`src/rtl/conv_control_if.sv`:
```
// ---------------------------------------------------------------------------
// conv_control_if
//
// Control-side bundle between conv_control and its neighbours: the x and f
// producer streams, the y consumer stream, and the memory/accumulator
// controls that go to the convolution datapath. The data buses (s_data_x,
// s_data_f, m_data_out_y) run straight to the datapath and are not part of
// this bundle.
//
// Modports:
//   master - the controller: takes the valids and the consumer ready,
//            drives the readies, m_valid_y and all datapath controls.
//   slave  - the surroundings (producers, consumer, datapath): the mirror.
//
// Signals:
//   s_valid_x / s_ready_x : x sample stream handshake
//   s_valid_f / s_ready_f : filter tap stream handshake
//   m_valid_y / m_ready_y : y result stream handshake
//   addr_x, wr_en_x       : data memory address / write enable
//   addr_f, wr_en_f       : filter memory address / write enable
//   clear_acc, en_acc     : accumulator clear (dominant) / accumulate
// ---------------------------------------------------------------------------
interface conv_control_if #(
    parameter int LG_DATA_N   = 3,
    parameter int LG_FILTER_N = 2
) ();

    logic                   s_valid_x;
    logic                   s_ready_x;
    logic                   s_valid_f;
    logic                   s_ready_f;
    logic                   m_valid_y;
    logic                   m_ready_y;
    logic [LG_DATA_N-1:0]   addr_x;
    logic                   wr_en_x;
    logic [LG_FILTER_N-1:0] addr_f;
    logic                   wr_en_f;
    logic                   clear_acc;
    logic                   en_acc;

    modport master (
        input  s_valid_x,
        input  s_valid_f,
        input  m_ready_y,
        output s_ready_x,
        output s_ready_f,
        output m_valid_y,
        output addr_x,
        output wr_en_x,
        output addr_f,
        output wr_en_f,
        output clear_acc,
        output en_acc
    );

    modport slave (
        output s_valid_x,
        output s_valid_f,
        output m_ready_y,
        input  s_ready_x,
        input  s_ready_f,
        input  m_valid_y,
        input  addr_x,
        input  wr_en_x,
        input  addr_f,
        input  wr_en_f,
        input  clear_acc,
        input  en_acc
    );

endinterface

```
`src/rtl/conv_control.sv`:
```
// ---------------------------------------------------------------------------
// conv_control
//
// Sequencer for the 1-D convolution datapath. It loads DATA_N samples of x
// and FILTER_N taps of f into the datapath memories over two independent
// valid/ready streams, then for n = 0 .. DATA_N-FILTER_N clears the
// accumulator, walks k = 0 .. FILTER_N-1 with addr_x = n+k and addr_f = k
// while en_acc is high, and finally offers the accumulated y[n] (on the
// datapath's m_data_out_y) to the consumer with m_valid_y. After the last y
// of a frame it returns to loading a fresh x and f.
//
// Ports:
//   clk   : single clock, all state updates on its rising edge
//   reset : synchronous, active-high; aborts any frame in progress
//   bus   : conv_control_if.master - stream handshakes and datapath controls
//
// Parameters:
//   DATA_N, FILTER_N       : frame length and tap count, FILTER_N <= DATA_N,
//                            both powers of two with FILTER_N >= 2
//   LG_DATA_N, LG_FILTER_N : log2 of the above (address widths)
// ---------------------------------------------------------------------------
module conv_control #(
    parameter int DATA_N      = 8,
    parameter int FILTER_N    = 4,
    parameter int LG_DATA_N   = 3,
    parameter int LG_FILTER_N = 2
) (
    input  logic          clk,
    input  logic          reset,
    conv_control_if.master bus
);

    // FSM encoding kept as plain constants for compatibility with the
    // existing netlists that probe the state register.
    localparam logic [1:0] ST_LOAD  = 2'd0;
    localparam logic [1:0] ST_CLEAR = 2'd1;
    localparam logic [1:0] ST_MAC   = 2'd2;
    localparam logic [1:0] ST_OUT   = 2'd3;

    localparam logic [LG_DATA_N:0]     XCNT_FULL = (LG_DATA_N+1)'(DATA_N);
    localparam logic [LG_DATA_N:0]     XCNT_LAST = (LG_DATA_N+1)'(DATA_N - 1);
    localparam logic [LG_FILTER_N:0]   FCNT_FULL = (LG_FILTER_N+1)'(FILTER_N);
    localparam logic [LG_FILTER_N:0]   FCNT_LAST = (LG_FILTER_N+1)'(FILTER_N - 1);
    localparam logic [LG_DATA_N-1:0]   N_LAST    = LG_DATA_N'(DATA_N - FILTER_N);
    localparam logic [LG_FILTER_N-1:0] K_LAST    = LG_FILTER_N'(FILTER_N - 1);

    logic [1:0]             state;
    logic [LG_DATA_N:0]     xcnt;   // x samples written this frame, 0..DATA_N
    logic [LG_FILTER_N:0]   fcnt;   // f taps written this frame, 0..FILTER_N
    logic [LG_DATA_N-1:0]   n;      // output index, 0..DATA_N-FILTER_N
    logic [LG_FILTER_N-1:0] k;      // tap index within one MAC pass

    // Combinational control decoded from the state and counters.
    logic                   ready_x;
    logic                   ready_f;
    logic                   wr_x;
    logic                   wr_f;
    logic [LG_DATA_N-1:0]   addr_x_c;
    logic [LG_FILTER_N-1:0] addr_f_c;
    logic                   clear_c;
    logic                   en_c;
    logic                   valid_y;

    logic                   y_hs;
    logic                   x_full_next;
    logic                   f_full_next;
    logic                   load_done;

    // -----------------------------------------------------------------------
    // Output decode
    // -----------------------------------------------------------------------
    always_comb begin
        // NOTE: every signal written here gets a default first, so no path
        // through the case statement can leave one unassigned and infer a
        // latch; this also gives the "all outputs 0 unless active" rule.
        ready_x  = 1'b0;
        ready_f  = 1'b0;
        wr_x     = 1'b0;
        wr_f     = 1'b0;
        addr_x_c = '0;
        addr_f_c = '0;
        clear_c  = 1'b0;
        en_c     = 1'b0;
        valid_y  = 1'b0;

        case (state)
            ST_LOAD: begin
                // Readies depend only on state, counters and reset, never on
                // the valids. Gating with reset keeps a producer from
                // believing a beat was taken while the frame is being
                // aborted.
                ready_x = !reset && (xcnt < XCNT_FULL);
                ready_f = !reset && (fcnt < FCNT_FULL);
                wr_x    = bus.s_valid_x && ready_x;
                wr_f    = bus.s_valid_f && ready_f;
                if (wr_x) begin
                    addr_x_c = xcnt[LG_DATA_N-1:0];
                end
                if (wr_f) begin
                    addr_f_c = fcnt[LG_FILTER_N-1:0];
                end
            end
            ST_CLEAR: begin
                clear_c = 1'b1;
            end
            ST_MAC: begin
                // n + k never exceeds DATA_N-1, so this sum cannot wrap.
                addr_x_c = n + LG_DATA_N'(k);
                addr_f_c = k;
                en_c     = 1'b1;
            end
            ST_OUT: begin
                valid_y = 1'b1;
            end
            default: ;
        endcase
    end

    // A counter is full after this edge if it already is, or if this cycle's
    // beat is its last one. Both full means the final beat lands on this edge
    // and the next cycle can already clear the accumulator.
    assign x_full_next = (xcnt == XCNT_FULL) || (wr_x && (xcnt == XCNT_LAST));
    assign f_full_next = (fcnt == FCNT_FULL) || (wr_f && (fcnt == FCNT_LAST));
    assign load_done   = x_full_next && f_full_next;

    assign y_hs = valid_y && bus.m_ready_y;

    assign bus.s_ready_x = ready_x;
    assign bus.s_ready_f = ready_f;
    assign bus.wr_en_x   = wr_x;
    assign bus.wr_en_f   = wr_f;
    assign bus.addr_x    = addr_x_c;
    assign bus.addr_f    = addr_f_c;
    assign bus.clear_acc = clear_c;
    assign bus.en_acc    = en_c;
    assign bus.m_valid_y = valid_y;

    // -----------------------------------------------------------------------
    // State and counters
    // -----------------------------------------------------------------------
    // NOTE: non-blocking assignments throughout, so every register samples
    // the pre-edge values and the order of the statements below is
    // irrelevant.
    always_ff @(posedge clk) begin
        if (reset) begin
            // NOTE: only the control state is reset. The datapath memories
            // are outside this block and keep their contents, which is why
            // the counters restart at 0 and force a complete reload.
            state <= ST_LOAD;
            xcnt  <= '0;
            fcnt  <= '0;
            n     <= '0;
            k     <= '0;
        end else begin
            case (state)
                ST_LOAD: begin
                    if (wr_x) begin
                        xcnt <= xcnt + 1'b1;
                    end
                    if (wr_f) begin
                        fcnt <= fcnt + 1'b1;
                    end
                    if (load_done) begin
                        state <= ST_CLEAR;
                    end
                end
                ST_CLEAR: begin
                    k     <= '0;
                    state <= ST_MAC;
                end
                ST_MAC: begin
                    if (k == K_LAST) begin
                        k     <= '0;
                        state <= ST_OUT;
                    end else begin
                        k <= k + 1'b1;
                    end
                end
                ST_OUT: begin
                    // Hold here, with no enables, until the consumer takes
                    // y; the accumulator therefore stays stable under
                    // backpressure.
                    if (y_hs) begin
                        if (n == N_LAST) begin
                            n     <= '0;
                            xcnt  <= '0;
                            fcnt  <= '0;
                            state <= ST_LOAD;
                        end else begin
                            n     <= n + 1'b1;
                            state <= ST_CLEAR;
                        end
                    end
                end
                default: begin
                    state <= ST_LOAD;
                end
            endcase
        end
    end

    // -----------------------------------------------------------------------
    // Protocol properties
    // -----------------------------------------------------------------------
    // A presented y is never withdrawn before the consumer takes it.
    a_y_held: assert property (@(posedge clk) disable iff (reset)
        (valid_y && !bus.m_ready_y) |=> valid_y);

    // Clear and accumulate are never requested together.
    a_clear_en_excl: assert property (@(posedge clk) disable iff (reset)
        !(clear_c && en_c));

    // The MAC walk stays inside the data memory.
    a_addr_x_range: assert property (@(posedge clk) disable iff (reset)
        (state == ST_MAC) |->
            (({1'b0, n} + (LG_DATA_N+1)'(k)) <= XCNT_LAST));

endmodule

```
`src/flat_wrapper.sv`:
```
// flat-port wrapper written by rule: the top's interface ports become plain ports
module conv_control_flat 
#(
    parameter int DATA_N      = 8,
    parameter int FILTER_N    = 4,
    parameter int LG_DATA_N   = 3,
    parameter int LG_FILTER_N = 2
)
  (clk, reset, bus_s_valid_x, bus_s_valid_f, bus_m_ready_y, bus_s_ready_x, bus_s_ready_f, bus_m_valid_y, bus_addr_x, bus_wr_en_x, bus_addr_f, bus_wr_en_f, bus_clear_acc, bus_en_acc);
  conv_control_if #(.LG_DATA_N(LG_DATA_N), .LG_FILTER_N(LG_FILTER_N)) bus_i ();
  input  logic clk;
  input  logic reset;
  input wire logic [$bits(bus_i.s_valid_x)-1:0] bus_s_valid_x;
  input wire logic [$bits(bus_i.s_valid_f)-1:0] bus_s_valid_f;
  input wire logic [$bits(bus_i.m_ready_y)-1:0] bus_m_ready_y;
  output wire logic [$bits(bus_i.s_ready_x)-1:0] bus_s_ready_x;
  output wire logic [$bits(bus_i.s_ready_f)-1:0] bus_s_ready_f;
  output wire logic [$bits(bus_i.m_valid_y)-1:0] bus_m_valid_y;
  output wire logic [$bits(bus_i.addr_x)-1:0] bus_addr_x;
  output wire logic [$bits(bus_i.wr_en_x)-1:0] bus_wr_en_x;
  output wire logic [$bits(bus_i.addr_f)-1:0] bus_addr_f;
  output wire logic [$bits(bus_i.wr_en_f)-1:0] bus_wr_en_f;
  output wire logic [$bits(bus_i.clear_acc)-1:0] bus_clear_acc;
  output wire logic [$bits(bus_i.en_acc)-1:0] bus_en_acc;
  assign bus_i.s_valid_x = bus_s_valid_x;
  assign bus_i.s_valid_f = bus_s_valid_f;
  assign bus_i.m_ready_y = bus_m_ready_y;
  assign bus_s_ready_x = bus_i.s_ready_x;
  assign bus_s_ready_f = bus_i.s_ready_f;
  assign bus_m_valid_y = bus_i.m_valid_y;
  assign bus_addr_x = bus_i.addr_x;
  assign bus_wr_en_x = bus_i.wr_en_x;
  assign bus_addr_f = bus_i.addr_f;
  assign bus_wr_en_f = bus_i.wr_en_f;
  assign bus_clear_acc = bus_i.clear_acc;
  assign bus_en_acc = bus_i.en_acc;
  conv_control #(.DATA_N(DATA_N), .FILTER_N(FILTER_N), .LG_DATA_N(LG_DATA_N), .LG_FILTER_N(LG_FILTER_N)) u_core (.clk(clk), .reset(reset), .bus(bus_i));
endmodule
```
`config.mk`:
```
export PLATFORM = asap7
export DESIGN_NAME = conv_control_flat
export DESIGN_NICKNAME = d
export VERILOG_FILES = /design/src/rtl/conv_control_if.sv /design/src/rtl/conv_control.sv /design/src/flat_wrapper.sv
export SDC_FILE = /design/constraint.sdc
export NUM_CORES = 1
export LEC_CHECK = 0
export BUFFER_PORTS_ARGS = -buffer_cell BUFx2_ASAP7_75t_R
export CORE_AREA = 1 1 8.5 8.7
export CORNER = WC
export CTS_CLUSTER_DIAMETER = 25
export CTS_CLUSTER_SIZE = 20
export DETAILED_ROUTE_END_ITERATION = 8
export DIE_AREA = 0 0 9.5 9.7
export GPL_TIMING_DRIVEN = 1
export MAX_ROUTING_LAYER = M5
export PLACE_DENSITY = 0.4
export SETUP_SLACK_MARGIN = 40.0
export SLEW_MARGIN = 25
export SYNTH_ARGS = -nofsm -noshare
export SYNTH_HDL_FRONTEND = slang
export SYNTH_SLANG_ARGS = --single-unit
```
`constraint.sdc`:
```
# times in ps, capacitances in fF
create_clock -name clk -period 670 [get_ports clk]
set_input_delay 67 -clock clk [delete_from_list [all_inputs] [get_ports clk]]
set_output_delay 67 -clock clk [all_outputs]
set_load 5 [all_outputs]
```
Word level (Yosys, flattened, before mapping) --
Cells that the tools add are included.
Cells by class: add/sub/neg operators 5, $mul 0, divide/modulo/power cells 0, magnitude comparators 2, eq/ne operators 15, shift operators 0, multiplexer cells 27, bitwise gates (word level) 0, reductions and logical operators 18
Operator list (count):
- $mux W3 | 5
- $mux W4 | 3
- $ne A2 B1 Y1 const B | 6
- $pmux W3 S2 | 2
- $mux W2 | 5
- $logic_and A1 B1 Y1 | 8
- $mux W1 | 8
- $pmux W2 S2 | 2
- $pmux W2 S4 | 1
- $pmux W4 S2 | 1
- $reduce_and A4 Y1 | 2
- $add A3 B1 Y3 const B | 2
- $eq A2 B2 Y1 const B | 3
- $eq A3 B3 Y1 const B | 2
- $add A4 B1 Y4 const B | 1
- $eq A4 B3 Y1 const B | 1
- $eq A4 B4 Y1 const B | 1
- $lt A4 B4 Y1 const B | 1
- $reduce_bool A2 Y1 | 2
- $add A3 B2 Y3 | 1
- $eq A3 B2 Y1 const B | 1
- $lt A3 B3 Y1 const B | 1
- $reduce_and A3 Y1 | 1
- $add A2 B1 Y2 const B | 1
- other kinds (5) | 6
Word-level totals: register bits 14, bits in latches 0, memory bits (writable) 0, ROM bits 0, bits of input ports 5, logic and storage cells 72, memories kept 0

Depth between registers and ports, before layout --
Gate-level depths: netlist (run 1).
word-level depth 9, gate-level depth with buffers 5, depth with buffers taken out 5

Least setup slack after synthesis (run 1) --
OpenSTA, ideal clock, no wires.
kind reg-to-output, start register u_core.state[0], end output bus_addr_f[1], data arrival time 339.6 ps, required time 603.0 ps, slack 263.4 ps, cell stages (with the launch flop) 5, cell sequence DFFHQNx1 BUFx2 AND5x1 INVx1 OAI22x1
Between the ends: cells in the longest elaborated chain, start to end 2, elaborated cells on any way between the ends 3
RTL lines:
- from (decl) | RTL line conv_control.sv:47 | logic [1:0] state;
- from (signal assigned) | RTL line conv_control.sv:149 | state <= ST_LOAD;
- from (signal assigned) | RTL line conv_control.sv:164 | state <= ST_CLEAR;
- from (signal assigned) | RTL line conv_control.sv:169 | state <= ST_MAC;
- $eq A2 B2 Y1 / $logic_not A2 Y1 (equally long branches) | RTL line conv_control.sv:86 | case (state)
- $pmux W2 S2 * | RTL line conv_control.sv:86
- to (decl) | RTL line flat_wrapper.sv:21 | output wire logic [$bits(bus_i.addr_f)-1:0] bus_addr_f;
Mark *: on every way between the ends. The rest lies on a longest branch, timed or not.

Worst setup path after layout (run 1) --
start register u_core.state[0], end output bus_addr_x[1]
Between the ends: cells in the longest elaborated chain, start to end 2, elaborated cells on any way between the ends 3
RTL lines:
- $eq A2 B2 Y1 / $logic_not A2 Y1 (equally long branches) | RTL line conv_control.sv:86
- $pmux W3 S2 * | RTL line conv_control.sv:86
- to (decl) | RTL line flat_wrapper.sv:19 | output wire logic [$bits(bus_i.addr_x)-1:0] bus_addr_x;
Marked as above.

==> results of run 1 <==
==> layout make-up <==
type                            count  area (um2)  share of cell area [%]
Sequential cell                    14       4.082                   25.34
Multi-Input combinational cell     73       8.092                   50.23
Clock buffer                        4      0.3353                   2.081
Inverter                           17      0.8019                   4.977
Tap cell                           56       1.633                   10.14
Timing Repair Buffer               16       1.166                   7.240
==> state kept, by name, indices dropped and copies added, names as in the netlist <==
| register | flops |
|---|---|
| u_core.fcnt | 3 |
| u_core.xcnt | 4 |
| u_core.state | 2 |
| u_core.n | 3 |
| u_core.k | 2 |
==> per-stage QoR <==
stage	instance area [um2]	instances	power, mW	util [%]	hold WS [ps]
floorplan	13.34	109	0.02565	-	85.02
global placement	15.78	176	0.02706	28.00	92.61
detailed placement	15.78	176	0.02701	28.00	93.93
CTS	16.11	180	0.03923	28.60	41.72
global route	16.11	180	0.03988	28.60	42.84
finish	16.11	180	0.03865	28.60	42.10
==> Yosys cell counts, types with 2 or more instances <==
| library cell | number |
|---|---|
| NAND2x1 | 7 |
| OAI21x1 | 6 |
| INVx1 | 16 |
| AND3x1 | 4 |
| OR5x1 | 2 |
| AND5x1 | 2 |
| OR2x2 | 3 |
| AO21x1 | 2 |
| OR4x1 | 6 |
| DFFHQNx1 | 14 |
| XNOR2x2 | 4 |
| NOR2x1 | 4 |
| OAI22x1 | 2 |
| OA21x2 | 6 |
| XOR2x2 | 2 |
| AND4x1 | 4 |
| AND2x2 | 4 |
| BUFx2 | 5 |
| OR3x1 | 3 |
| OA211x2 | 2 |
==> cells by family after synthesis <==
family          synth area share [%]
flops                          30.60
buf+inv                        8.743
simple gates                   31.58
compound gates                 20.87
fa+ha+maj                     0.9836
xor+xnor                       7.213
==> metal layers <==
layer  vias to the layer above  GRT usage (%)  part of all wire [%]
M3                          32          7.243                    46
M5                           0          1.078                   2.1
M2                         514          9.422                    46
M4                           9          1.847                   6.3
M1                         411              -                     -
M7                           -              -                     0
M6                           0              -                     0
==> critical path: cells and delay by family, from the launching register on <==
family,cells,cell delay [ps]
AND/OR/NAND/NOR,2,136
AO/OA/AOI/OAI,1,40
buffers and inverters,2,66
flip-flops,1,150
==> power groups by stage <==
stage	registers [mW]	clock network, mW	logic (mW)
6_report	0.0209	0.0125	0.00520
5_1_grt	0.0210	0.0134	0.00546
4_1_cts	0.0209	0.0130	0.00526
3_5_place_dp	0.0218	0	0.00524
3_3_place_gp	0.0218	0	0.00528
2_1_floorplan	0.0217	0	0.00400
==> cells in the final DEF (no fill, tap or decap) <==
cell,netlist,layout
AND2x2,4,4
AND3x1,4,4
AND4x1,4,4
AND4x2,1,1
AND5x1,2,2
AO211x2,1,1
AO21x1,2,2
AO22x1,1,1
AO32x1,1,1
AOI211x1,1,1
AOI21x1,1,1
BUFx2,5,19
BUFx4f,0,1
DFFHQNx1,14,14
INVx1,16,16
INVx5,1,1
MAJx2,1,1
NAND2x1,7,7
NAND2x2,1,1
NAND3x1,1,1
NOR2x1,4,4
OA211x2,2,2
OA21x2,6,6
OAI21x1,6,6
OAI22x1,2,2
OR2x2,3,3
OR3x1,3,3
OR4x1,6,6
OR4x2,1,1
OR5x1,2,2
XNOR2x2,4,4
XOR2x2,2,2
==> worst paths after layout <==
kind	slack [ps]	start	cells after the start	to
worst max-delay path	144	u_core.state[0]	5	bus_addr_x[1]
worst min-delay path	42	reset	2	u_core.k[0]
worst max register to register	241	u_core.state[1]	4	u_core.xcnt[1]
worst min register to register	93	u_core.fcnt[2]	1	u_core.fcnt[2]
==> flow_metrics.py, run 1 <==
metrics = {
    "synthesis": {
        "synth_seq_area_share_pct": 30.60,
        "syn_area_um2": 13.34,
        "synth_top_cell_by_area": "DFFHQNx1",
        "yosysWarnings": 1,
        "synth_nets": 114,
        "synth_cell_types": 31,
        "synth.ff_latch_count": 14,
        "ys.flop_type": "DFFHQNx1",
        "syn_inst": 109,
        "synth_area_leaders": "DFFHQNx1 (31%), INVx1 (5.2%), OAI21x1 (5.2%)",
        "async_flop_share_pct": 0,
        "avgSynthCellArea_um2": 0.1224,
        "synth_top_area_share_pct": 30.60,
    },
    "pwr": {
        "pwr_density_cell_nw_per_um2": 2399,
        "p_comb_share_pct": 13.5,
        "vdd_drop_max_v": 0.0004564,
        "p_sw_uw": 10.64,
        "seq_power_share_pct": 54.2,
        "p_int_uw": 27.80,
        "switching_share_pct": 27.54,
        "clkPwrFrac_pct": 32.4,
        "power.leakage_nw": 208.4,
    },
    "placed_design": {
        "hpwlAfterDp_um": 227.4,
        "gp_congestion": 0.5341,
        "io_buffers": 16,
        "dp_slack_ps": 223.7,
    },
    "timing": {
        "setup_viol": 0,
        "grt_setup_unrepaired": "false",
        "period_share_pct": 78.52,
        "period_needed_ps": 526.1,
        "final_max_slew_viol_count": 0,
        "tns_ps": 0,
        "fin_ws_ps": 143.9,
        "hold_violations": 0,
        "slew_headroom_pct": 50.66,
        "max_freq_mhz": 1901,
        "worstMarginPinSlew_ps": 157.9,
        "skew_ps": 5.926,
    },
    "clock_network": {
        "htreeDepth": 1,
        "cts_sinks": 14,
        "clock_latency_ps": 65,
        "holdBufCountCts": 0,
        "cts_tree": "built",
        "cts_resized": 0,
        "cts_setup_buffers": 0,
        "cts_buffer_depth": 2,
        "cts-root-buf": "BUFx2",
        "cts-buffers-inserted": 3,
        "clk_pin_slew_ps": 45,
    },
    "die": {
        "dieWidth_um": 9.500,
        "die_height_um": 9.700,
        "dieArea_um2": 92.15,
        "start_util_pct": 23.68,
        "io_pins": 17,
        "core_area_um2": 56.34,
        "num_rows": 28,
    },
    "global_routing": {
        "grt_start_max_net_pins": 13,
        "grt_overflow_total": 0,
        "grt_pass1_wl_um": 458,
        "grt_util_all_layers_pct": 5.197,
        "grt_pass1_vias": 947,
    },
    "setup_path": {
        "cp-start-kind": "flip-flop",
        "worstSetupEndpointType": "output port",
        "required_ps": 603,
        "path_max_fanout": 12,
        "slowest_delay_ps": 150,
        "cp_cell_sequence": "NAND2x2, OR4x2, INVx5, AO32x1, BUFx2",
        "slowest_stage": "DFFHQNx1",
        "cp_data_arrival_time_ps": 459,
        "critical_path_class": "reg -> out",
    },
    "run": {
        "maxCapViolCount": 0,
    },
    "routing": {
        "drt-initial-drc-count": 14,
        "wl_m3_um": 131,
        "via_per_inst": 5.367,
        "route.detailed.drc": 0,
        "wl_m4_um": 18,
        "drt-total-wl_um": 287,
        "vias": 966,
        "wl_per_cell_um": 1.594,
        "m2_length_um": 131,
        "ant_nets": 0,
        "dr.pass1.iters": 3,
    },
    "layout": {
        "antennaDiodeCount": 0,
        "fillers": 281,
        "layout-drive-gt1-share_pct": 37.90,
        "nets": 130,
        "area_growth_pct": 20.76,
    },
    "worst_hold_path": {
        "hp-class": "in -> reg",
    },
    "status": {
        "outcome": "complete, no violations",
    },
}
Note: power is estimated with default switching activity, not from simulation.
==> run 2: changes to the inputs <==
--- a/config.mk
+++ b/config.mk
@@ -5,13 +5,14 @@
 export SDC_FILE = /design/constraint.sdc
 export NUM_CORES = 1
 export LEC_CHECK = 0
+export ABC_AREA = 1
 export BUFFER_PORTS_ARGS = -buffer_cell BUFx2_ASAP7_75t_R
-export CORE_AREA = 1 1 8.5 8.7
+export CORE_AREA = 1 1 8.9 9.1
 export CORNER = WC
 export CTS_CLUSTER_DIAMETER = 25
 export CTS_CLUSTER_SIZE = 20
 export DETAILED_ROUTE_END_ITERATION = 8
-export DIE_AREA = 0 0 9.5 9.7
+export DIE_AREA = 0 0 9.9 10.1
 export GPL_TIMING_DRIVEN = 1
 export MAX_ROUTING_LAYER = M5
 export PLACE_DENSITY = 0.4
==> constraint.sdc (replaced) <==
# times in ps, capacitances in fF
create_clock -name clk -period 540 [get_ports clk]
set_input_delay 54 -clock clk [delete_from_list [all_inputs] [get_ports clk]]
set_output_delay 54 -clock clk [all_outputs]
set_load 5 [all_outputs]
==> run 2 against run 1 <==
  * Clock skew shrank 1.9 ps
  * Combinational power grew 44%
  * Sequential power grew 20%
  * Core utilization grew 0.059 points
  * Sequential cell count is the same
  * Register-to-register slack lost 69 ps
==> flow_metrics.py, run 2 <==
metrics = {
    "layout": {
        "mostFrequentLayoutCells": "BUFx2 (19), INVx1 (14), DFFHQNx1 (13), OAI21x1 (11)",
        "reg_top3": "u_core.xcnt: 4 flops, u_core.fcnt: 3 flops, u_core.n: 3 flops",
        "largest_reg_flops": 4,
        "antennaDiodeCount": 0,
        "fillers": 303,
        "final_util_pct": 28.66,
        "largest_register": "u_core.xcnt",
        "layout_commonest_cell": "BUFx2",
        "area_growth_pct": 15.97,
        "layout-drive-gt1-share_pct": 41.22,
        "nets": 138,
    },
    "clock_network": {
        "cts_resized": 0,
        "cts_setup_buffers": 0,
        "clk_pin_slew_ps": 41,
        "cts_tree": "built",
        "clock_latency_ps": 63,
        "cts-root-buf": "BUFx2",
        "cts-buffers-inserted": 3,
        "holdBufCountCts": 0,
        "cts_sinks": 14,
        "htreeDepth": 1,
        "cts_buffer_depth": 2,
    },
    "timing": {
        "fin_ws_ps": 62.64,
        "skew_ps": 4.030,
        "max_freq_mhz": 2095,
        "setup_viol": 0,
        "period_share_pct": 88.40,
        "grt_setup_unrepaired": "false",
        "hold_violations": 0,
        "final_max_slew_viol_count": 0,
        "worstMarginPinSlew_ps": 100.3,
        "slew_headroom_pct": 68.66,
        "tns_ps": 0,
        "hold_slack_ps": 28.72,
        "period_needed_ps": 477.4,
    },
    "setup_path": {
        "reg2reg_depth": 6,
        "regToRegStartpoint": "u_core.state[1]",
        "cp_data_arrival_time_ps": 423,
        "path_max_fanout": 7,
        "path_delay_family": "simple AND/OR/NAND/NOR gates",
        "required_ps": 486,
        "slowest_stage": "DFFHQNx2",
        "setup.worst_path.start": "u_core.state[0]",
        "worstSetupEndpointType": "output port",
        "cp-start-kind": "flip-flop",
        "critPathBufInv": 2,
        "cp_cell_sequence": "AND2x4, NAND3x2, INVx2, NAND2x1, OAI21x1, BUFx2",
        "slowest_delay_ps": 129,
        "cp.depth": 6,
        "critical_path_class": "reg -> out",
    },
    "global_routing": {
        "grt_start_max_net_pins": 9,
        "grt_util_all_layers_pct": 4.999,
        "grt_pass1_vias": 967,
        "grt_pass1_wl_um": 467,
        "grt_overflow_total": 0,
    },
    "synthesis": {
        "synth_top_cell_by_area": "DFFHQNx1",
        "ys.flop_type": "DFFHQNx1",
        "yosysWarnings": 1,
        "synth_cell_types": 29,
        "syn_area_um2": 15.15,
        "synthTopCellsByCount": "DFFHQNx1 (14), INVx1 (14), OAI21x1 (11)",
        "synth_nets": 124,
        "syn_inst": 119,
        "synth_area_leaders": "DFFHQNx1 (27%), OAI21x1 (8.5%), AOI21x1 (6.9%)",
        "async_flop_share_pct": 0,
        "avgSynthCellArea_um2": 0.1273,
        "synth_top_area_share_pct": 26.95,
        "synth_seq_area_share_pct": 26.95,
        "synth.ff_latch_count": 14,
    },
    "worst_hold_path": {
        "min_path_cells": 2,
        "hp-class": "in -> reg",
        "holdCritStartpoint": "reset",
    },
    "die": {
        "num_rows": 29,
        "core_area_um2": 61.31,
        "die_height_um": 10.10,
        "dieWidth_um": 9.900,
        "start_util_pct": 24.71,
        "dieArea_um2": 99.99,
        "io_pins": 17,
    },
    "routing": {
        "drt-initial-drc-count": 23,
        "vias": 968,
        "dr.pass1.iters": 2,
        "route.detailed.drc": 0,
        "ant_nets": 0,
        "via_per_inst": 5.122,
        "drt-total-wl_um": 287,
        "wl_per_cell_um": 1.519,
    },
    "placed_design": {
        "io_buffers": 16,
        "hpwlAfterDp_um": 243.9,
        "gp_congestion": 0.5505,
        "dp_slack_ps": 129.6,
    },
    "run": {
        "maxCapViolCount": 0,
    },
    "pwr": {
        "vdd_drop_max_v": 0.0005472,
        "power.leakage_nw": 221.7,
        "pwr_density_cell_nw_per_um2": 2556,
    },
    "status": {
        "outcome": "complete, no violations",
    },
}
==> run 2: cells by family after synthesis <==
family	Yosys count	share of synthesized area, %
flip-flops	14	26.95
buffers and inverters	25	10.20
XOR/XNOR	5	5.294
adder cells (fa/ha/maj)	1	0.8662
AO/OA/AOI/OAI	35	26.37
AND/OR/NAND/NOR	39	30.32
==> run 2: where the power goes <==
group	switching, mW	internal (mW)
clock	0.00790	0.00448
combinational	0.00448	0.00280
sequential	0.000389	0.0246
==> run 2: layout make-up <==
class | count | area (um2) | share of cell area (%)
clock buffers | 3 | 0.2187 | 1.245
inverters | 18 | 0.8748 | 4.979
multi-input cells | 80 | 9.521 | 54.19
flip-flops and latches | 14 | 4.097 | 23.32
well taps | 58 | 1.691 | 9.627
repair buffers | 16 | 1.166 | 6.639
==> run 2: routing by layer <==
| layer | GRT usage [%] | vias to the layer above | wire (um) |
|---|---|---|---|
| M1 | - | 408 | - |
| M2 | 7.799 | 517 | 119 |
| M3 | 7.881 | 34 | 138 |
| M4 | 1.622 | 9 | 19 |
| M5 | 1.381 | 0 | 8 |
| M6 | - | 0 | 0 |
| M7 | - | - | 0 |
==> run 2: final timing paths <==
path,to,slack [ps]
setup reg to reg,u_core.fcnt[0],172
setup / recovery,bus_addr_x[2],63
hold reg to reg,u_core.fcnt[1],78
hold / removal,u_core.xcnt[2],29
==> run 2: metrics by stage <==
stage	power (mW)	cells	cell area [um2]
2_1_floorplan	0.03209	119	15.15
3_3_place_gp	0.03364	186	17.34
3_5_place_dp	0.03360	186	17.34
4_1_cts	0.04532	189	17.55
5_1_grt	0.04650	189	17.57
6_report	0.04491	189	17.57
==> run 3: changes to the inputs <==
--- a/config.mk
+++ b/config.mk
@@ -16,6 +16,7 @@
 export GPL_TIMING_DRIVEN = 1
 export MAX_ROUTING_LAYER = M5
 export PLACE_DENSITY = 0.4
+export REMOVE_ABC_BUFFERS = 1
 export SETUP_SLACK_MARGIN = 40.0
 export SLEW_MARGIN = 25
 export SYNTH_ARGS = -nofsm -noshare
==> run 3 against run 2 <==
  * Sequential cell count did not move
  * Combinational power barely moved
  * Worst hold slack improved by 2.3 ps
  * Sequential share of layout area did not move
  * Wire length rose by 1.7%
  * First-iteration DRC count rose by 30%
  * Critical path depth did not move
  * Critical path type unchanged
  * Largest cell class unchanged
==> flow_metrics.py, run 3 (synthesis results as in run 2) <==
metrics = {
    "routing": {
        "via_per_inst": 5.153,
        "wl_m3_um": 142,
        "wl_per_cell_um": 1.545,
        "drt-total-wl_um": 292,
        "drt-initial-drc-count": 30,
        "ant_nets": 0,
        "m2_length_um": 126,
        "route.detailed.drc": 0,
        "dr.pass1.iters": 2,
        "vias": 974,
        "wl_m4_um": 15,
    },
    "die": {
        "core_area_um2": 61.31,
        "die_height_um": 10.10,
        "start_util_pct": 24.71,
        "num_rows": 29,
        "io_pins": 17,
        "dieWidth_um": 9.900,
        "dieArea_um2": 99.99,
    },
    "status": {
        "outcome": "complete, no violations",
    },
    "timing": {
        "final_max_slew_viol_count": 0,
        "grt_setup_unrepaired": "false",
        "max_freq_mhz": 2087,
        "slew_headroom_pct": 68.43,
        "hold_violations": 0,
        "skew_ps": 4.508,
        "hold_slack_ps": 30.97,
        "tns_ps": 0,
        "period_needed_ps": 479.0,
        "period_share_pct": 88.71,
        "setup_viol": 0,
        "worstMarginPinSlew_ps": 101.0,
    },
    "clock_network": {
        "cts-buffers-inserted": 3,
        "cts_sinks": 14,
        "cts_buffer_depth": 2,
        "cts_tree": "built",
        "cts_setup_buffers": 0,
        "clock_latency_ps": 62,
        "htreeDepth": 1,
        "cts-root-buf": "BUFx2",
        "clk_pin_slew_ps": 39,
    },
    "setup_path": {
        "r2r_end": "u_core.fcnt[0]",
        "path_max_fanout": 7,
        "reg2reg_depth": 6,
        "worstSetupEndpointType": "output port",
        "required_ps": 486,
        "critical_path_class": "reg -> out",
        "cp_data_arrival_time_ps": 425,
        "setup.worst_path.start": "u_core.state[0]",
        "regToRegStartpoint": "u_core.state[1]",
        "r2r_setup_slack_ps": 170,
        "cp-start-kind": "flip-flop",
    },
    "pwr": {
        "vdd_drop_max_v": 0.0005335,
        "power.leakage_nw": 221.7,
        "pwr_density_cell_nw_per_um2": 2536,
        "finalPower_uw": 44.56,
    },
    "worst_hold_path": {
        "min_path_cells": 2,
        "hp-class": "in -> reg",
        "holdCritStartpoint": "reset",
        "hold_end": "u_core.xcnt[2]",
    },
    "run": {
        "maxCapViolCount": 0,
    },
    "layout": {
        "nets": 138,
        "mostFrequentLayoutCells": "BUFx2 (19), INVx1 (14), DFFHQNx1 (13), OAI21x1 (11)",
        "seq_area_um2": 4.097,
        "layout-drive-gt1-share_pct": 41.22,
        "fillers": 308,
        "reg_top3": "u_core.xcnt: 4 flops, u_core.fcnt: 3 flops, u_core.n: 3 flops",
        "fin_area_um2": 17.57,
        "largest_register": "u_core.xcnt",
        "layout_commonest_cell": "BUFx2",
        "area_growth_pct": 15.97,
        "largest_reg_flops": 4,
        "antennaDiodeCount": 0,
        "multiInputGateArea_um2": 9.521,
    },
    "global_routing": {
        "grt_overflow_total": 0,
        "grt_pass1_vias": 993,
        "grt_start_max_net_pins": 9,
        "grt_util_all_layers_pct": 5.025,
        "grt_pass1_wl_um": 465,
    },
    "placed_design": {
        "gp_congestion": 0.5385,
        "hpwlAfterDp_um": 243.1,
        "io_buffers": 16,
        "dpl_cell_area_um2": 17.34,
    },
}
[run 3: cell counts in the layout (fill, tap and decap cells not counted)]
No cell type changed its count.
[run 3: per-stage QoR]
step,cells,setup WS [ps],utilization (%)
2_1_floorplan,112,148.4,-
3_3_place_gp,186,126.2,28.28
3_5_place_dp,186,131.0,28.28
4_1_cts,189,50.96,28.63
5_1_grt,189,41.84,28.66
6_report,189,60.96,28.66
[run 3: worst max-delay path, stage by stage (launching register included)]
cell and delay, ps:
DFFHQNx2 128, AND2x4 55, NAND3x2 46, INVx2 35, NAND2x1 30, OAI21x1 22
BUFx2 44
[run 3: report_power, final]
| part | leakage, nW | total (mW) | internal [mW] | switching [mW] |
|---|---|---|---|---|
| sequential | 36.2 | 0.0251 | 0.0246 | 0.000391 |
| combinational | 183 | 0.00749 | 0.00281 | 0.00450 |
| clock | 2.83 | 0.0120 | 0.00448 | 0.00752 |
[run 3: worst max-delay path by stage]
stage                     cells after the start            end  slack, ps
after floorplan                               5  bus_addr_x[1]        148
after global placement                        6  bus_addr_x[2]        126
after detailed placement                      6  bus_addr_x[2]        131
after CTS                                     6  bus_addr_x[2]         51
after global routing                          6  bus_addr_x[1]         42
final                                         6  bus_addr_x[2]         61
[run 3: repair_timing]
item | in CTS | in global routing
hold endpoints to repair | 0 | 0
hold buffers | 0 | 0
gates resized for setup | 0 | 1
endpoints found under the setup margin | 0 | 2
[run 3: layout make-up]
cell class	count	area share, %
Inverter	18	4.979
Sequential cell	14	23.32
Timing Repair Buffer	16	6.639
Tap cell	58	9.627
Clock buffer	3	1.245
Multi-Input combinational cell	80	54.19
[run 3: routing by layer]
layer,GRT usage (%),up-vias,share of wire [%]
M1,-,408,-
M2,8.621,524,43
M3,7.658,34,49
M4,1.217,8,5.1
M5,1.251,0,2.4
M6,-,0,0
M7,-,-,0
